## src/rtl/spi_regfile_pkg.sv

```systemverilog
// Shared definitions for the SPI register file: FSM encoding, header layout, frame length.
package spi_regfile_pkg;

  typedef enum logic [2:0] {
    ST_IDLE  = 3'd0,
    ST_HDR   = 3'd1,
    ST_WDATA = 3'd2,
    ST_RDATA = 3'd3,
    ST_DONE  = 3'd4
  } state_e;

  // Header bit positions in transmission order (bit 0 is sent first)
  localparam int HDR_RW_BIT  = 0;
  localparam int HDR_IMM_BIT = 1;

  function automatic int frame_len(input int addr_bits, input int reg_w);
    return 2 + addr_bits + reg_w;
  endfunction

endpackage

```

## src/rtl/spi_sync_edge.sv

```systemverilog
// SPI pin synchronisers: 3-stage SCLK with rise/fall detect, 2-stage /SS and MOSI.
module spi_sync_edge (
  input  logic clk,
  input  logic reset,
  input  logic i_sclk,
  input  logic i_ss_n,
  input  logic i_mosi,
  output logic o_sclk_rise,
  output logic o_sclk_fall,
  output logic o_ss_act,
  output logic o_mosi
);

  logic [2:0] r_sclk;
  logic [1:0] r_ss_n;
  logic [1:0] r_mosi;

  always_ff @(posedge clk) begin
    if (reset) begin
      r_sclk <= '0;
      r_ss_n <= '0;
      r_mosi <= '0;
    end else begin
      r_sclk <= {r_sclk[1:0], i_sclk};
      r_ss_n <= {r_ss_n[0], i_ss_n};
      r_mosi <= {r_mosi[0], i_mosi};
    end
  end

  // Edges compare stage 2 against stage 3 so stage 1 absorbs metastability
  assign o_sclk_rise = r_sclk[1] & ~r_sclk[2];
  assign o_sclk_fall = ~r_sclk[1] & r_sclk[2];
  assign o_ss_act    = ~r_ss_n[1];
  assign o_mosi      = r_mosi[1];

endmodule

```

## src/rtl/spi_regfile.sv

```systemverilog
// SPI-slave register file with shadow buffers, pending flags and commit strobe.
// Optional MISO readback path enabled by defining SPI_REGFILE_READBACK_EN.
module spi_regfile
  import spi_regfile_pkg::*;
#(
  parameter int NUM_REGS  = 16,
  parameter int ADDR_BITS = 4,
  parameter int REG_W     = 24,
  parameter logic [NUM_REGS*REG_W-1:0] RESET_VALS = '0
) (
  input  logic                      clk,
  input  logic                      reset,
  input  logic                      i_sclk,
  input  logic                      i_ss_n,
  input  logic                      i_mosi,
  output logic                      o_miso,
  output logic                      o_miso_oe,
  input  logic                      load_new,
  output logic [NUM_REGS*REG_W-1:0] o_regs,
  output logic [NUM_REGS-1:0]       o_pending
);

  localparam int FRAME   = frame_len(ADDR_BITS, REG_W);
  localparam int HDR_LEN = 2 + ADDR_BITS;
  localparam int CNT_W   = $clog2(FRAME + 1);
  // The rw bit is never needed once data starts, so it may fall off the top
  localparam int SH_W    = FRAME - 2;

  logic w_sclk_rise;
  logic w_ss_act;
  logic w_mosi;
`ifdef SPI_REGFILE_READBACK_EN
  logic w_sclk_fall;
`endif

  spi_sync_edge u_sync (
    .clk         (clk),
    .reset       (reset),
    .i_sclk      (i_sclk),
    .i_ss_n      (i_ss_n),
    .i_mosi      (i_mosi),
    .o_sclk_rise (w_sclk_rise),
`ifdef SPI_REGFILE_READBACK_EN
    .o_sclk_fall (w_sclk_fall),
`else
    .o_sclk_fall (),
`endif
    .o_ss_act    (w_ss_act),
    .o_mosi      (w_mosi)
  );

  logic [CNT_W-1:0]  r_cnt;
  logic [SH_W-1:0]   r_shift;
  state_e            r_state;
  state_e            w_state_nxt;
  logic              w_hdr_last;
  logic              w_frame_last;
  logic              w_hdr_rw;
  logic              w_wr_done;

  assign w_hdr_last   = w_sclk_rise && (r_cnt == CNT_W'(HDR_LEN - 1));
  assign w_frame_last = w_sclk_rise && (r_cnt == CNT_W'(FRAME - 1));
  assign w_hdr_rw     = r_shift[HDR_LEN - 2 - HDR_RW_BIT];

  always_ff @(posedge clk) begin
    if (reset || !w_ss_act) begin
      r_cnt <= '0;
    end else if (w_sclk_rise && (r_cnt != CNT_W'(FRAME))) begin
      r_cnt <= r_cnt + 1'b1;
    end
  end

  always_ff @(posedge clk) begin
    if (reset) begin
      r_shift <= '0;
    end else if (w_ss_act && w_sclk_rise && (r_cnt != CNT_W'(FRAME))) begin
      r_shift <= {r_shift[SH_W-2:0], w_mosi};
    end
  end

  always_ff @(posedge clk) begin
    if (reset) r_state <= ST_IDLE;
    else       r_state <= w_state_nxt;
  end

  always_comb begin
    w_state_nxt = r_state;
    if (!w_ss_act) begin
      w_state_nxt = ST_IDLE;
    end else begin
      case (r_state)
        ST_IDLE:  w_state_nxt = ST_HDR;
        ST_HDR: begin
          if (w_hdr_last) begin
`ifdef SPI_REGFILE_READBACK_EN
            w_state_nxt = w_hdr_rw ? ST_RDATA : ST_WDATA;
`else
            w_state_nxt = w_hdr_rw ? ST_DONE : ST_WDATA;
`endif
          end
        end
        ST_WDATA: if (w_frame_last) w_state_nxt = ST_DONE;
        ST_RDATA: if (w_frame_last) w_state_nxt = ST_DONE;
        ST_DONE:  w_state_nxt = ST_DONE;
        default:  w_state_nxt = ST_IDLE;
      endcase
    end
  end

  always_comb begin
    w_wr_done = w_ss_act && (r_state == ST_WDATA) && w_frame_last;
  end

  // Completed write is registered once, then applied on the following clk
  logic                 r_wr_done;
  logic                 r_wr_imm;
  logic [ADDR_BITS-1:0] r_wr_addr;
  logic [REG_W-1:0]     r_wr_data;

  always_ff @(posedge clk) begin
    if (reset) begin
      r_wr_done <= 1'b0;
      r_wr_imm  <= 1'b0;
      r_wr_addr <= '0;
      r_wr_data <= '0;
    end else begin
      r_wr_done <= w_wr_done;
      if (w_wr_done) begin
        r_wr_imm  <= r_shift[FRAME - 2 - HDR_IMM_BIT];
        r_wr_addr <= r_shift[REG_W-1 +: ADDR_BITS];
        r_wr_data <= {r_shift[REG_W-2:0], w_mosi};
      end
    end
  end

  logic [REG_W-1:0]    r_live [NUM_REGS];
  logic [REG_W-1:0]    r_buf  [NUM_REGS];
  logic [NUM_REGS-1:0] r_pend;

  // Write assignments follow the commit so an imm write overrides the commit,
  // and a non-imm write re-arms pending after the old buffer went live.
  always_ff @(posedge clk) begin
    if (reset) begin
      for (int i = 0; i < NUM_REGS; i++) begin
        r_live[i] <= RESET_VALS[i*REG_W +: REG_W];
        r_buf[i]  <= RESET_VALS[i*REG_W +: REG_W];
      end
      r_pend <= '0;
    end else begin
      for (int i = 0; i < NUM_REGS; i++) begin
        if (load_new && r_pend[i]) begin
          r_live[i] <= r_buf[i];
          r_pend[i] <= 1'b0;
        end
        if (r_wr_done && (r_wr_addr == ADDR_BITS'(i))) begin
          r_buf[i]  <= r_wr_data;
          r_pend[i] <= ~r_wr_imm;
          if (r_wr_imm) r_live[i] <= r_wr_data;
        end
      end
    end
  end

  for (genvar g = 0; g < NUM_REGS; g++) begin : g_out
    assign o_regs[g*REG_W +: REG_W] = r_live[g];
  end
  assign o_pending = r_pend;

`ifdef SPI_REGFILE_READBACK_EN
  logic [ADDR_BITS-1:0] w_hdr_addr;
  logic [REG_W-1:0]     w_rd_val;
  logic [REG_W-1:0]     r_rd_sh;
  logic                 w_rd_load;
  logic                 w_rd_shift;
  logic                 w_miso_oe;

  assign w_hdr_addr = ADDR_BITS'({r_shift, w_mosi});

  always_comb begin
    w_rd_val = '0;
    for (int i = 0; i < NUM_REGS; i++) begin
      if (w_hdr_addr == ADDR_BITS'(i)) w_rd_val = r_live[i];
    end
  end

  // The fall right after the header must not shift: the MSB is sampled at the next rise
  always_comb begin
    w_rd_load  = w_ss_act && (r_state == ST_HDR) && w_hdr_last && w_hdr_rw;
    w_rd_shift = (r_state == ST_RDATA) && w_sclk_fall && (r_cnt > CNT_W'(HDR_LEN));
    w_miso_oe  = (r_state == ST_RDATA) && w_ss_act;
  end

  always_ff @(posedge clk) begin
    if (reset)           r_rd_sh <= '0;
    else if (w_rd_load)  r_rd_sh <= w_rd_val;
    else if (w_rd_shift) r_rd_sh <= {r_rd_sh[REG_W-2:0], 1'b0};
  end

  assign o_miso    = w_miso_oe & r_rd_sh[REG_W-1];
  assign o_miso_oe = w_miso_oe;
`else
  assign o_miso    = 1'b0;
  assign o_miso_oe = 1'b0;
`endif

endmodule

```

## config.mk

```make
export PLATFORM = asap7
export DESIGN_NAME = spi_regfile
export DESIGN_NICKNAME = d
export VERILOG_FILES = /design/src/rtl/spi_regfile_pkg.sv /design/src/rtl/spi_sync_edge.sv /design/src/rtl/spi_regfile.sv
export SDC_FILE = /design/constraint.sdc
export NUM_CORES = 1
export LEC_CHECK = 0
export ABC_AREA = 1
export BUFFER_PORTS_ARGS = -buffer_cell BUFx2_ASAP7_75t_R
export CAP_MARGIN = 25
export CORE_UTILIZATION = 65
export CORNER = BC
export DETAILED_ROUTE_END_ITERATION = 10
export GPL_ROUTABILITY_DRIVEN = 0
export GPL_TIMING_DRIVEN = 0
export MAX_ROUTING_LAYER = M5
export PLACE_DENSITY_LB_ADDON = 0.25
export SLEW_MARGIN = 20
export SYNTH_ARGS = -nofsm -noshare
export SYNTH_HDL_FRONTEND = slang
export SYNTH_SLANG_ARGS = --single-unit
```

## constraint.sdc

```tcl
# times in ps, capacitances in fF
create_clock -name clk -period 320 [get_ports clk]
set_input_delay 16 -clock clk [delete_from_list [all_inputs] [get_ports clk]]
set_output_delay 16 -clock clk [all_outputs]
set_load 1 [all_outputs]
```

# Word level (Yosys, flattened, before mapping)
# Memory sizes are Yosys's and may differ from the RTL's.
# Cells that the tools add are included.
# Widths: inputs -> output; s select.
[totals]
register_bits = 89
ram_bits = 768
input_bits = 6
elab_cells = 397
mem_count = 2
[mem_list]
columns = ["memory", "words", "width", "rd", "rd_ports_with_merged_regs", "write_ports", "line", "text"]
rows = [
  ["r_buf", 16, 24, 16, 0, 16, "spi_regfile.sv:137", "logic [REG_W-1:0] r_buf [NUM_REGS];"],
  ["r_live", 16, 24, 16, 0, 16, "spi_regfile.sv:136", "logic [REG_W-1:0] r_live [NUM_REGS];"],
]
[classes]
n_addsub = 1
n_eq_ne = 24
n_mux = 231
bitwise_logic = 52
reduce_logical = 61
[op_table]
columns = ["op", "count"]
rows = [
  ["$mux 24", 48],
  ["$mux 1", 179],
  ["$or 1x1->1", 48],
  ["$logic_and 1x1->1", 39],
  ["$eq 4x4->1 const B", 8],
  ["$reduce_bool 2->1", 16],
  ["$eq 4x3->1 const B", 4],
  ["$pmux 3 s4", 1],
  ["$mux 3", 3],
  ["$eq 4x2->1 const B", 2],
  ["$eq 3x2->1 const B", 2],
  ["$add 5x1->5 const B", 1],
  ["$eq 5x3->1 const B", 1],
  ["$eq 5x5->1 const B", 1],
  ["$ne 5x5->1 const B", 1],
  ["$eq 4x1->1 const B", 1],
  ["$logic_not 4->1", 1],
  ["$reduce_or 2->1", 2],
  ["$eq 3x1->1 const B", 1],
  ["$eq 3x3->1 const B", 1],
  ["$logic_not 3->1", 1],
  ["$not 1->1", 3],
  ["$ne 2x1->1 const B", 1],
  ["$ne 2x2->1 const B", 1],
  ["other kinds (3)", 3],
]

# Longest topological paths before layout
[logic_depth]
word_depth = 6
depth_mapped = 10
depth_no_buf = 8

# Cells and area by module
# A second synthesis with hierarchy kept.
[unflattened]
hier_cells = 4817
area_unflattened_um2 = 608.161
[modules_own_cells]
columns = ["module", "n_inst", "cells_each", "area_each_um2", "seq_area_each_um2"]
rows = [
  ["spi_regfile", 1, 4794, 604.399, 247.860],
  ["spi_sync_edge", 1, 23, 3.762, 2.041],
]

# Worst setup path before layout
# No wires, ideal clock.
[synth_path]
path_kind = "register to register"
from = "register r_wr_addr[1]"
to = "memory r_live[4][4], in the netlist r_live[0][100]"
setup_ps = 15.4
t_arrival_ps = 202.0
setup_slack_ps = 102.6
path_stages_with_launch = 10
n_path_buf = 2
cell_sequence = "DFFHQNx1 BUFx6f INVx2 NOR2x1 NAND3x1 NOR2x2 BUFx4f NOR2x1 NOR2x1 NAND2x1"
[synth_rtl]
columns = ["element", "line", "text"]
rows = [
  ["from (decl)", "spi_regfile.sv:117", "logic [ADDR_BITS-1:0] r_wr_addr;"],
  ["from (signal assigned)", "spi_regfile.sv:130", "r_wr_addr <= r_shift[REG_W-1 +: ADDR_BITS];"],
  ["to (decl)", "spi_regfile.sv:136", ""],
]

==> reports/qor.csv <==
metric,value,unit
crit_path_end_kind,register,
clk_path_buf_depth,3,
place_hpwl,12000,µm
grt_pass1_vias,37400,
fp.dieH,32.5,µm
grt_use_total,23.9,%
ys_seq_elements,857,
cts_tree,done,
worst_slew_pin_slew,159,ps
grt-busiest-layer,M2,
finalWorstSetupSlack,27.7,ps
synth_top_cells_by_area,"DFFHQNx1, NOR2x1, NAND2x1",
fin_util,71.8,%
critPathKind,register to register,
num_antenna_cells,0,
dr.pass1.iters,5,
ctsRootBufferMaster,BUFx8,
seq_area_frac_synth,41.4,%
coreArea,919,µm²
final_net_count,5209,
cp.required,385,ps
start_util,65.6,%
setup_violations,0,
endpoint,r_live[0][3],
ys.warnings.count,1,
drc,0,
hold_viol_final,0,
synth_top_cell_area_share,41.4,%
avgViaCountPerCell,7.81,
cp_max_fo,10,
cts_sinks,857,
drv_slew,0,
dp_slack,11.2,ps
drt.antenna.violating_nets,0,
synthCells,4736,
slew_headroom,50.4,%
period_share,91.4,%
powerDensity,11100,nW/µm²
rsz0062_at_grt,no,
dieArea,1050,µm²
ys_types,32,
die_w,32.5,µm
worst_r2r_path_depth,9,
synthArstFlopShare,0,%
finClkSkew,11.4,ps
grt_max_degree,27,
synth_ff_type,DFFHQNx1,
grtUsagem4,5.02,%
io_buffers,404,
clock_latency,80,ps
htree_levels,2,
worstPathArrival,357,ps
cp-startpoint,r_wr_imm,
r2r_slack,28,ps
drive_gt1_share,18.6,%
overflow,0,
tns,0,ps
postCtsSetupBuffers,0,
syn_to_final_growth,9.47,%
hold_slack,7.74,ps
leakagePower,415,nW
max_freq,3420,MHz
min_path_type,primary input to register,
outcome,"finished, final reports clean",
wl,16500,µm
r2r_start,r_wr_imm,
yosysTopAreaCell,DFFHQNx1,
period_needed,292,ps
io_pins,408,
rr_endpoint,r_live[0][3],
grt_util_m2,43.4,%
startpoint_type,register,
ir_worst_vdd,6.18,mV
post_drt_wl_per_cell,2.99,µm
routed-via-count,43100,
avgSynthCellArea,0.127,µm²
placementRows,112,
synth_area,603,µm²
cts_buffers,43,
use_m3,37.4,%
path_clk_slew,16,ps
maxCapViolCount,0,
first_iter_violations,913,
grt_pass1_wl,23300,µm
-- cell usage in the layout (no fill, tap or decap), drive strengths merged --
cell | netlist | layout
NAND2 | 583 | 583
OR4 | 24 | 24
NOR2 | 767 | 767
AO21 | 237 | 237
OAI22 | 116 | 116
TIELO | 1 | 2
AOI22 | 113 | 113
DFFHQN | 857 | 857
AND4 | 2 | 2
AND2 | 68 | 68
AO22 | 84 | 84
OA21 | 29 | 29
AND3 | 143 | 143
NOR3 | 54 | 54
OAI21 | 259 | 259
AOI211 | 3 | 3
BUF | 352 | 839
AOI21 | 238 | 238
INV | 683 | 693
NAND3 | 123 | 123
-- final cells by class --
cell class,instances,area [µm²]
multi-input combinational,2843,296
tie,2,0.0875
tap,281,8.19
sequential,857,250
clock inverter,10,0.773
fill,4823,259
buffer,352,27.1
inverter,683,30.1
clock buffer,66,17.4
timing repair buffer,421,30.7
-- power breakdown --
| group | switching, mW | internal [mW] | total, mW |
|---|---|---|---|
| registers | 0.00729 | 4.04 | 4.05 |
| clock network | 1.44 | 1.54 | 2.97 |
| logic | 0.223 | 0.0704 | 0.294 |
| total | 1.67 | 5.65 | 7.32 |
-- cell families after synthesis --
logic type | share of synthesized area, %
buffers and inverters | 9.49
flip-flops | 41.4
AO/OA/AOI/OAI | 21.0
AND/OR/NAND/NOR | 28.1
other | 0.00725
-- critical path, stage by stage (launching register included) --
cell	delay [ps]
DFFHQNx1	38
BUFx4f	23
INVx4	15
NOR2x1	36
INVx1	27
BUFx6f	27
AOI21x1	32
BUFx2	42
NAND2x1	13
NAND2x1	12
-- metrics by stage --
| stage | power [mW] | std cells | area [µm²] |
|---|---|---|---|
| 2_1_floorplan | 4.43 | 4737 | 603 |
| 3_5_place_dp | 4.48 | 5422 | 641 |
| 6_report | 7.32 | 5515 | 660 |
| 4_1_cts | 7.30 | 5515 | 660 |
| 3_3_place_gp | 4.47 | 5422 | 641 |
| 5_1_grt | 7.40 | 5515 | 660 |
-- worst min-delay path by stage --
stage                             endpoint  startpoint  slack [ps]  depth (start not counted)
after floorplan           u_sync.r_mosi[0]      i_mosi          18                          1
after global placement    u_sync.r_mosi[0]      i_mosi          30                          2
after detailed placement  u_sync.r_mosi[0]      i_mosi          30                          2
after CTS                 u_sync.r_ss_n[0]      i_ss_n           2                          7
after global routing      u_sync.r_mosi[0]      i_mosi           5                          7
final                     u_sync.r_ss_n[0]      i_ss_n           8                          7
-- registers in the layout (all words and copies together), names as in the netlist, 3 cells and up --
name,cells
r_wr_addr,4
r_live,384
u_sync.r_sclk,3
r_buf,384
r_cnt,5
r_shift,28
r_state,3
o_pending,16
r_wr_data,24
-- cell usage after synthesis, drive strengths merged, types with 113 or more instances --
cell    count
AND3      143
AO21      237
AOI21     238
AOI22     113
BUF       352
DFFHQN    857
INV       683
NAND2     583
NAND3     123
NOR2      767
OAI21     259
OAI22     116
-- per-layer routing --
metal	vias up	wire length, µm	part of all wire [%]
M7	-	0	0
M6	0	0	0
M5	0	541	3.3
M4	398	2490	15
M3	3611	7950	48
M2	23200	5480	33
M1	15900	-	-
-- timing repair --
| item | in CTS | in global routing |
|---|---|---|
| resized for setup | 0 | 1 |
| hold endpoints to repair | 17 | 0 |
| hold buffers | 17 | 0 |
| setup endpoints to repair | 0 | 2 |
(Power assumes the default switching activity.)
